`config.mk`:
```
export PLATFORM = ihp-sg13g2
export DESIGN_NAME = conv3x3_prog
export DESIGN_NICKNAME = d
export VERILOG_FILES = /design/src/rtl/conv3x3_prog.sv
export SDC_FILE = /design/constraint.sdc
export NUM_CORES = 2
export LEC_CHECK = 0
export ABC_CLOCK_PERIOD_IN_PS = 2970
export BUFFER_PORTS_ARGS = -buffer_cell sg13g2_buf_2
export CORE_AREA = 24 24 518 521
export DETAILED_ROUTE_END_ITERATION = 12
export DIE_AREA = 0 0 542 545
export PLACE_DENSITY = 0.79
export SKIP_LAST_GASP = 1
export SYNTH_ARGS = -nofsm -noshare
export SYNTH_HDL_FRONTEND = slang
export SYNTH_SLANG_ARGS = --single-unit
```
`constraint.sdc`:
```
create_clock -name clk -period 2.97 [get_ports clk]
set_input_delay 0 -clock clk [delete_from_list [all_inputs] [get_ports clk]]
set_output_delay 0 -clock clk [all_outputs]
set_load 0.05 [all_outputs]
```
`src/rtl/conv3x3_prog.sv`:
```
// conv3x3_prog: programmable 3x3 convolution over CHANNELS planes.
// Shared signed kernel, shadow/active config committed at vsync rise.
module conv3x3_prog #(
    parameter int COLORDEPTH = 8,
    parameter int CHANNELS   = 3,
    parameter int COEFF_W    = 5
) (
    input  logic                                   clk,
    input  logic                                   rst,
    input  logic [CHANNELS-1:0][2:0][COLORDEPTH-1:0] vect_in,
    input  logic                                   dv_i,
    input  logic                                   hs_i,
    input  logic                                   vs_i,
    input  logic                                   cfg_we,
    input  logic [3:0]                             cfg_addr,
    input  logic [7:0]                             cfg_wdata,
    output logic [CHANNELS-1:0][COLORDEPTH-1:0]    pix_o,
    output logic                                   dv_o,
    output logic                                   hs_o,
    output logic                                   vs_o,
    output logic                                   line_end_o
);

    localparam int PW = COLORDEPTH + COEFF_W + 1;
    localparam int SW = COLORDEPTH + COEFF_W + 5;
    localparam logic signed [SW-1:0] MAXV = SW'((2 ** COLORDEPTH) - 1);

    function automatic logic signed [COEFF_W-1:0] dflt(input int k);
        if (k == 4) return COEFF_W'(4);
        if (k % 2 == 1) return COEFF_W'(2);
        return COEFF_W'(1);
    endfunction

    function automatic logic signed [PW-1:0] mul(
        input logic signed [COEFF_W-1:0] c,
        input logic [COLORDEPTH-1:0]     p
    );
        logic signed [PW-1:0] cs;
        logic signed [PW-1:0] ps;
        cs = PW'(c);
        ps = PW'(p);
        return cs * ps;
    endfunction

    function automatic logic [COLORDEPTH-1:0] sat(
        input logic signed [SW-1:0] s,
        input logic [3:0]           sh,
        input logic                 ab
    );
        logic signed [SW-1:0] v;
        v = s >>> sh;
        if (v < 0) v = ab ? -v : '0;
        if (v > MAXV) return '1;
        return v[COLORDEPTH-1:0];
    endfunction

    logic signed [COEFF_W-1:0] shd_coef [9];
    logic signed [COEFF_W-1:0] act_coef [9];
    logic [3:0]                shd_shift, act_shift;
    logic                      shd_abs, act_abs;
    logic                      dv_d, vs_d, commit, win_ok;
    logic [1:0]                col_cnt, row_cnt;
    logic [COLORDEPTH-1:0]     win [CHANNELS][3][3];
    logic [3:0]                v_p, hs_p, vs_p;
    logic signed [PW-1:0]      prod [CHANNELS][9];
    logic signed [SW-1:0]      sum_c [CHANNELS];
    logic signed [SW-1:0]      sum_q [CHANNELS];
    logic [3:0]                shift2, shift3;
    logic                      abs2, abs3;
    logic                      cfg_unused;

    assign commit     = vs_i & ~vs_d;
    assign win_ok     = dv_i & (col_cnt == 2'd2) & (row_cnt == 2'd2);
    assign dv_o       = v_p[3];
    assign hs_o       = hs_p[3];
    assign vs_o       = vs_p[3];
    assign cfg_unused = ^cfg_wdata[7:COEFF_W];

    // Shadow bank takes writes; active bank copies the old shadow on commit.
    always_ff @(posedge clk) begin
        if (rst) begin
            for (int k = 0; k < 9; k++) begin
                shd_coef[k] <= dflt(k);
                act_coef[k] <= dflt(k);
            end
            shd_shift <= 4'd4;
            act_shift <= 4'd4;
            shd_abs   <= 1'b0;
            act_abs   <= 1'b0;
        end else begin
            if (commit) begin
                for (int k = 0; k < 9; k++) act_coef[k] <= shd_coef[k];
                act_shift <= shd_shift;
                act_abs   <= shd_abs;
            end
            if (cfg_we) begin
                for (int k = 0; k < 9; k++)
                    if (cfg_addr == 4'(k)) shd_coef[k] <= cfg_wdata[COEFF_W-1:0];
                if (cfg_addr == 4'd9)  shd_shift <= cfg_wdata[3:0];
                if (cfg_addr == 4'd10) shd_abs   <= cfg_wdata[0];
            end
        end
    end

    // Border counters gate dv_o until the window holds real pixels.
    always_ff @(posedge clk) begin
        if (rst) begin
            col_cnt <= '0;
            row_cnt <= '0;
            dv_d    <= 1'b0;
            vs_d    <= 1'b0;
        end else begin
            dv_d <= dv_i;
            vs_d <= vs_i;
            if (dv_i) begin
                if (col_cnt != 2'd2) col_cnt <= col_cnt + 2'd1;
            end else if (dv_d) begin
                col_cnt <= '0;
            end
            if (commit) row_cnt <= '0;
            else if (!dv_i && dv_d && row_cnt != 2'd2) row_cnt <= row_cnt + 2'd1;
        end
    end

    // Window shift: col2 <= col1 <= col0 <= incoming column.
    always_ff @(posedge clk) begin
        if (dv_i) begin
            for (int c = 0; c < CHANNELS; c++) begin
                for (int r = 0; r < 3; r++) begin
                    win[c][2][r] <= win[c][1][r];
                    win[c][1][r] <= win[c][0][r];
                    win[c][0][r] <= vect_in[c][r];
                end
            end
        end
    end

    // Products use the active bank; shift/abs travel with them.
    always_ff @(posedge clk) begin
        for (int c = 0; c < CHANNELS; c++)
            for (int k = 0; k < 9; k++)
                prod[c][k] <= mul(act_coef[k], win[c][k % 3][k / 3]);
        shift2 <= act_shift;
        abs2   <= act_abs;
    end

    // Nine-term adder tree per channel.
    always_comb begin
        for (int c = 0; c < CHANNELS; c++) begin
            sum_c[c] = '0;
            for (int k = 0; k < 9; k++) sum_c[c] = sum_c[c] + SW'(prod[c][k]);
        end
    end

    // Sum register.
    always_ff @(posedge clk) begin
        for (int c = 0; c < CHANNELS; c++) sum_q[c] <= sum_c[c];
        shift3 <= shift2;
        abs3   <= abs2;
    end

    // Valid/sync delay chain, normalise+saturate output, line end pulse.
    always_ff @(posedge clk) begin
        if (rst) begin
            v_p        <= '0;
            hs_p       <= '0;
            vs_p       <= '0;
            line_end_o <= 1'b0;
            pix_o      <= '0;
        end else begin
            v_p        <= {v_p[2:0], win_ok};
            hs_p       <= {hs_p[2:0], hs_i};
            vs_p       <= {vs_p[2:0], vs_i};
            line_end_o <= v_p[3] & ~v_p[2];
            if (v_p[2])
                for (int c = 0; c < CHANNELS; c++)
                    pix_o[c] <= sat(sum_q[c], shift3, abs3);
        end
    end

endmodule

```
### Yosys cells after proc, flatten, opt, wreduce, memory -nomap -nowiden

Memories as Yosys holds them, arrays and structs flattened.
Cells that the tools add are included.

| word-level totals | value |
|---|---|
| bits in registers | 63 |
| bits in writable memories | 738 |
| input bits | 90 |
| output and inout port bits | 28 |
| logic and storage cells | 228 |
| memories | 5 |

| operators by class | value |
|---|---|
| $add $sub $neg | 29 |
| multipliers | 27 |
| $lt $le $gt $ge | 6 |
| equality and inequality tests | 15 |
| shifts and indexed selects | 3 |
| mux-type cells | 91 |
| bitwise operators | 24 |
| reductions and logical operators | 9 |

Memory list:

| memory | depth | width | read ports | clocked after memory_dff | wr ports | RTL line | text |
|---|---|---|---|---|---|---|---|
| prod | 3 | 126 | 3 | 0 | 3 | 65 | `logic signed [PW-1:0] prod [CHANNELS][9];` |
| win | 3 | 72 | 3 | 0 | 3 | 63 | `logic [COLORDEPTH-1:0] win [CHANNELS][3][3];` |
| sum_q | 3 | 18 | 3 | 0 | 3 | 67 | `logic signed [SW-1:0] sum_q [CHANNELS];` |
| act_coef | 9 | 5 | 9 | 0 | 9 | 58 | `logic signed [COEFF_W-1:0] act_coef [9];` |
| shd_coef | 9 | 5 | 9 | 0 | 9 | 57 | `logic signed [COEFF_W-1:0] shd_coef [9];` |

Operator list:

| kind | count |
|---|---|
| $mul 5x9->14 | 27 |
| $add 18x14->18 | 12 |
| $mux 18 | 12 |
| $mux 5 | 18 |
| $add 17x14->18 | 3 |
| $gt 18x9->1 const B | 3 |
| $lt 18x1->1 const B | 3 |
| $neg 18->18 | 3 |
| $sshr 18x4->18 | 3 |
| $mux 1 | 52 |
| $add 16x14->17 | 3 |
| $add 15x14->16 | 3 |
| $mux 8 | 6 |
| $add 14x14->15 | 3 |
| $or 1x1->1 | 18 |
| $eq 4x3->1 const B | 4 |
| $eq 4x4->1 const B | 3 |
| $eq 4x2->1 const B | 2 |
| $mux 2 | 3 |
| $reduce_and 2->1 | 3 |
| $add 2x1->2 const B | 2 |
| $and 1x1->1 | 4 |
| $eq 2x2->1 const B | 2 |
| $eq 4x1->1 const B | 1 |
| other kinds (8) | 11 |

### Depth between registers and ports, before layout

An unclocked memory read counts as a cell.

| depth | value |
|---|---|
| word-level depth | 12 |
| depth in mapped cells | 27 |
| gate-level depth less buffers | 18 |

### Worst setup path after synthesis

Ideal clock, no wire load.

| timing path | value |
|---|---|
| kind | reg2reg |
| from | memory prod[2][101] (netlist bit) |
| to | memory sum_q[0][51] (netlist bit) |
| setup time | 0.122 ns |
| data arrival time | 2.917 ns |
| required time | 2.848 ns |
| setup slack | -0.069 ns |
| cell stages (with the launch flop) | 27 |
| path buffers | 8 |
| clock period less this slack | 3.039 ns |
| cell sequence | dfrbpq_1 -> buf_8 -> o21ai_1 -> buf_2 -> nand4_1 -> nand3_1 -> buf_2 -> nand4_1 -> a221oi_1 -> buf_2 -> nor4_2 -> xnor2_1 -> a221oi_1 -> buf_4 -> o21ai_1 -> buf_4 -> nor4_1 -> nor3_2 -> a21o_1 -> a221oi_1 -> buf_4 -> o21ai_1 -> buf_4 -> o21ai_1 -> o21ai_1 -> a21oi_2 -> mux2_1 |

RTL lines:

| item | RTL line |
|---|---|
| start, declared | 65 |
| end, declared | 67 |

==> out/metrics.cfg <==
[run_status]
status=complete, but fails checks
violations=fanout limit, setup timing

[pwr]
ir_drop_v=0.0841
power_frac_seq=0.302
power.internal_mw=36.3
comb_power_share=0.532
net-switching-power_mw=22.5
powerDensity_mw_per_mm2=372
leakage_nw=6240
clkPwrFrac=0.166
switching_share=0.382

[detailed_routing]
drt-metal2-wl_um=158000
drt-total-wl_um=330000
ant_nets=0
drt_iter0_drc=6787
drc=0
wl_metal4_um=32300
wl_per_cell_um=26.6
vias=78600
drtPass1Iterations=5
wl_metal3_um=139000
viasPerCell=6.33

[yosys]
ys_seq_area_frac=0.264
yosysWarnings=2
synth.most_common_cell=nand2_1
synth_seq_cells=773
synth_cells=11400
synthXorXnorAreaFrac=0.194
synth_top_area_cell=dfrbpq_1
yosys.cell_types.count=34
synth-compound-area-share=0.161
synth_comb_area_leader=simple AND/OR/NAND/NOR gates
synth_top_area_share=0.264
yosys-top-cells-area=dfrbpq_1 (26%), xnor2_1 (14%), nand2_1 (8.8%)
synth-simple-area-share=0.248
syn_area_per_cell_um2=12.6
muxShareOfSynthArea=0.0514
synth_commonest_cells=nand2_1 (1746), xnor2_1 (1412), buf_1 (1217)
synthesis.area_mm2=0.143
synth-main-ff-cell=dfrbpq_1

[grt]
grt_pass1_vias=70400
grt_max_degree=17
antenna_found_initial=13
grt_pass1_wl_um=485000
track_usage=0.136
overflow=0

[sta]
relSlewSlack=0.692
layout_setup_ws_ns=-0.321
setup-tns-final_ns=-2.67
grt_setup_unrepaired=true
finalCritPeriodShare=1.11
finClkSkew_ns=0.0190
worstMarginPinSlew_ns=0.773
slew_viol_final=0
timing.fmax_ghz=0.304
min_period_ns=3.29
finalHoldViolCount=0
setup_viol=18
drv_fanout=1

[die]
io_pins=118
std_cell_rows=130
die_h_um=545
coreArea_mm2=0.243
nWellTaps=0
start_util=0.590
dieArea_mm2=0.295
dieWidth_um=542

[flow_run]
maxCapViolCount=0

[clock_tree]
clk_pin_slew_ns=0.03
clk_latency_ns=0.39
clock_sinks=773
cts.path.max_buffers=3
cts_buffers=114
htreeDepth=4
cts_root_buf=buf_16
cts_tree=built

[finish]
final_nets=12500
n_fill_cell=12200
syn2layout_area_growth_pct=10.4
fin_cells=12400
drive_gt1_frac=0.0527
fin_util=0.651

[place]
dp.cells=11900
hpwl_um=267000
place_congestion=0.527
numPortBuffers=114

[critical_path]
reg2reg_depth=25
crit_path_max_fanout=5
required_ns=3.22
critPathKind=register to register
rrSetupSlack_ns=-0.32
startpoint_type=register
critPathArrivalTime_ns=3.54
timing.rr.start=prod[2][116]
timing.rr.end=sum_q[0][53]
cp-end-kind=register

[hold_path]
hold_path.class=primary input to register
hold_start=hs_i
hold_depth=3
min_to=hs_p[0]

cells in the final DEF, fill, tap and decap left out, drive strengths merged:
cell type and count:
antennanp 9, a221oi 94, nor2 914, xor2 501
nand2b 378, inv 349, nand4 78, buf 1451
mux4 34, and2 296, nor4 42, dlygate4sd3 94
o21ai 1080, nand3b 20, nor2b 174, mux2 334
or4 7, xnor2 1412, or2 223, a22oi 272
dfrbpq 773, nand3 232, and3 33, tiehi 773
a21oi 659, or3 37, nor3 149, and4 28
nand2 1746, a21o 228
layout make-up:
| cell class | count | area, um^2 | share of cell area |
|---|---|---|---|
| diodes | 9 | 49.0 | 0.000310 |
| multi-input cells | 8971 | 94300 | 0.597 |
| clock buffers | 130 | 5880 | 0.0372 |
| inverters | 349 | 1900 | 0.0120 |
| tie cells | 773 | 5610 | 0.0355 |
| repair buffers | 1415 | 12400 | 0.0783 |
| flip-flops and latches | 773 | 38000 | 0.240 |
logic make-up after synthesis:
family                    after synthesis
other                                   1
and+or+nand+nor                      4357
DFF                                   773
AOI/OAI and AO/OA                    2333
xor gates and xnor gates             1913
muxes                                 368
buffers and inverters                1652
repair_timing:
item                       in CTS  in global routing
setup buffers                  28                245
resized for setup              16                251
pin swaps                      45                261
setup endpoints to repair      30                124
hold endpoints to repair       86                  8
cloned                          0                  0
hold buffers                   86                  8
how the worst max path moves through the flow:
| stage | start | to | slack [ns] | cells after the start |
|---|---|---|---|---|
| 4_1_cts | prod[2][73] | sum_q[0][51] | -0.20 | 22 |
| 6_report | prod[2][116] | sum_q[0][53] | -0.32 | 25 |
| 5_1_grt | prod[2][73] | sum_q[0][51] | -0.57 | 22 |
| 3_3_place_gp | prod[2][17] | sum_q[0][51] | -0.13 | 22 |
| 2_1_floorplan | prod[2][100] | sum_q[0][51] | 0.008 | 25 |
| 3_5_place_dp | prod[2][101] | sum_q[0][51] | -0.28 | 21 |
worst max-delay path, stage by stage, from the launching register on:
cell,delay [ns]
dfrbpq_1,0.19
xnor2_1,0.16
xor2_1,0.18
nand3_1,0.12
buf_1,0.09
buf_1,0.06
buf_1,0.06
buf_1,0.07
a22oi_1,0.12
nor4_2,0.08
nor4_2,0.16
xnor2_1,0.15
a221oi_1,0.08
buf_1,0.11
o21ai_1,0.11
buf_2,0.15
nor4_2,0.06
nor4_2,0.16
a21o_1,0.15
a221oi_1,0.10
o21ai_1,0.22
a21oi_1,0.13
o21ai_1,0.17
a21oi_2,0.12
buf_1,0.09
o21ai_1,0.07
metal layers:
layer   part of all wire  track usage
Metal2              0.48        0.332
Metal3              0.42        0.210
Metal4             0.098       0.0167
Metal5            0.0023            0
power by group through the flow:
stage | registers (mW) | logic [mW] | clock network [mW]
2_1_floorplan | 17.2 | 22.1 | 0
3_3_place_gp | 17.8 | 27.1 | 0
3_5_place_dp | 17.8 | 28.1 | 0
4_1_cts | 17.7 | 28.7 | 9.77
5_1_grt | 17.9 | 34.0 | 10.2
6_report | 17.8 | 31.3 | 9.75
sequential cells by signal, summed over array words and instances, names as in the netlist, 2 cells and up:
signal / cells
prod: 351
win: 216
sum_q: 54
act_coef: 45
shd_coef: 45
pix_o: 24
act_shift: 4
hs_p: 4
shd_shift: 4
shift2: 4
shift3: 4
v_p: 4
vs_p: 4
col_cnt: 2
row_cnt: 2
stage by stage:
step                area (um^2)  hold WS [ns]  setup slack (ns)  power, mW
floorplan                149000        0.0901           0.00754       39.3
global placement         148000         0.158            -0.129       44.8
detailed placement       148000         0.161            -0.284       45.9
CTS                      155000        0.0321            -0.199       56.1
global route             158000        0.0473            -0.572       62.0
finish                   158000         0.163            -0.321       58.8
(Power assumes the default switching activity.)
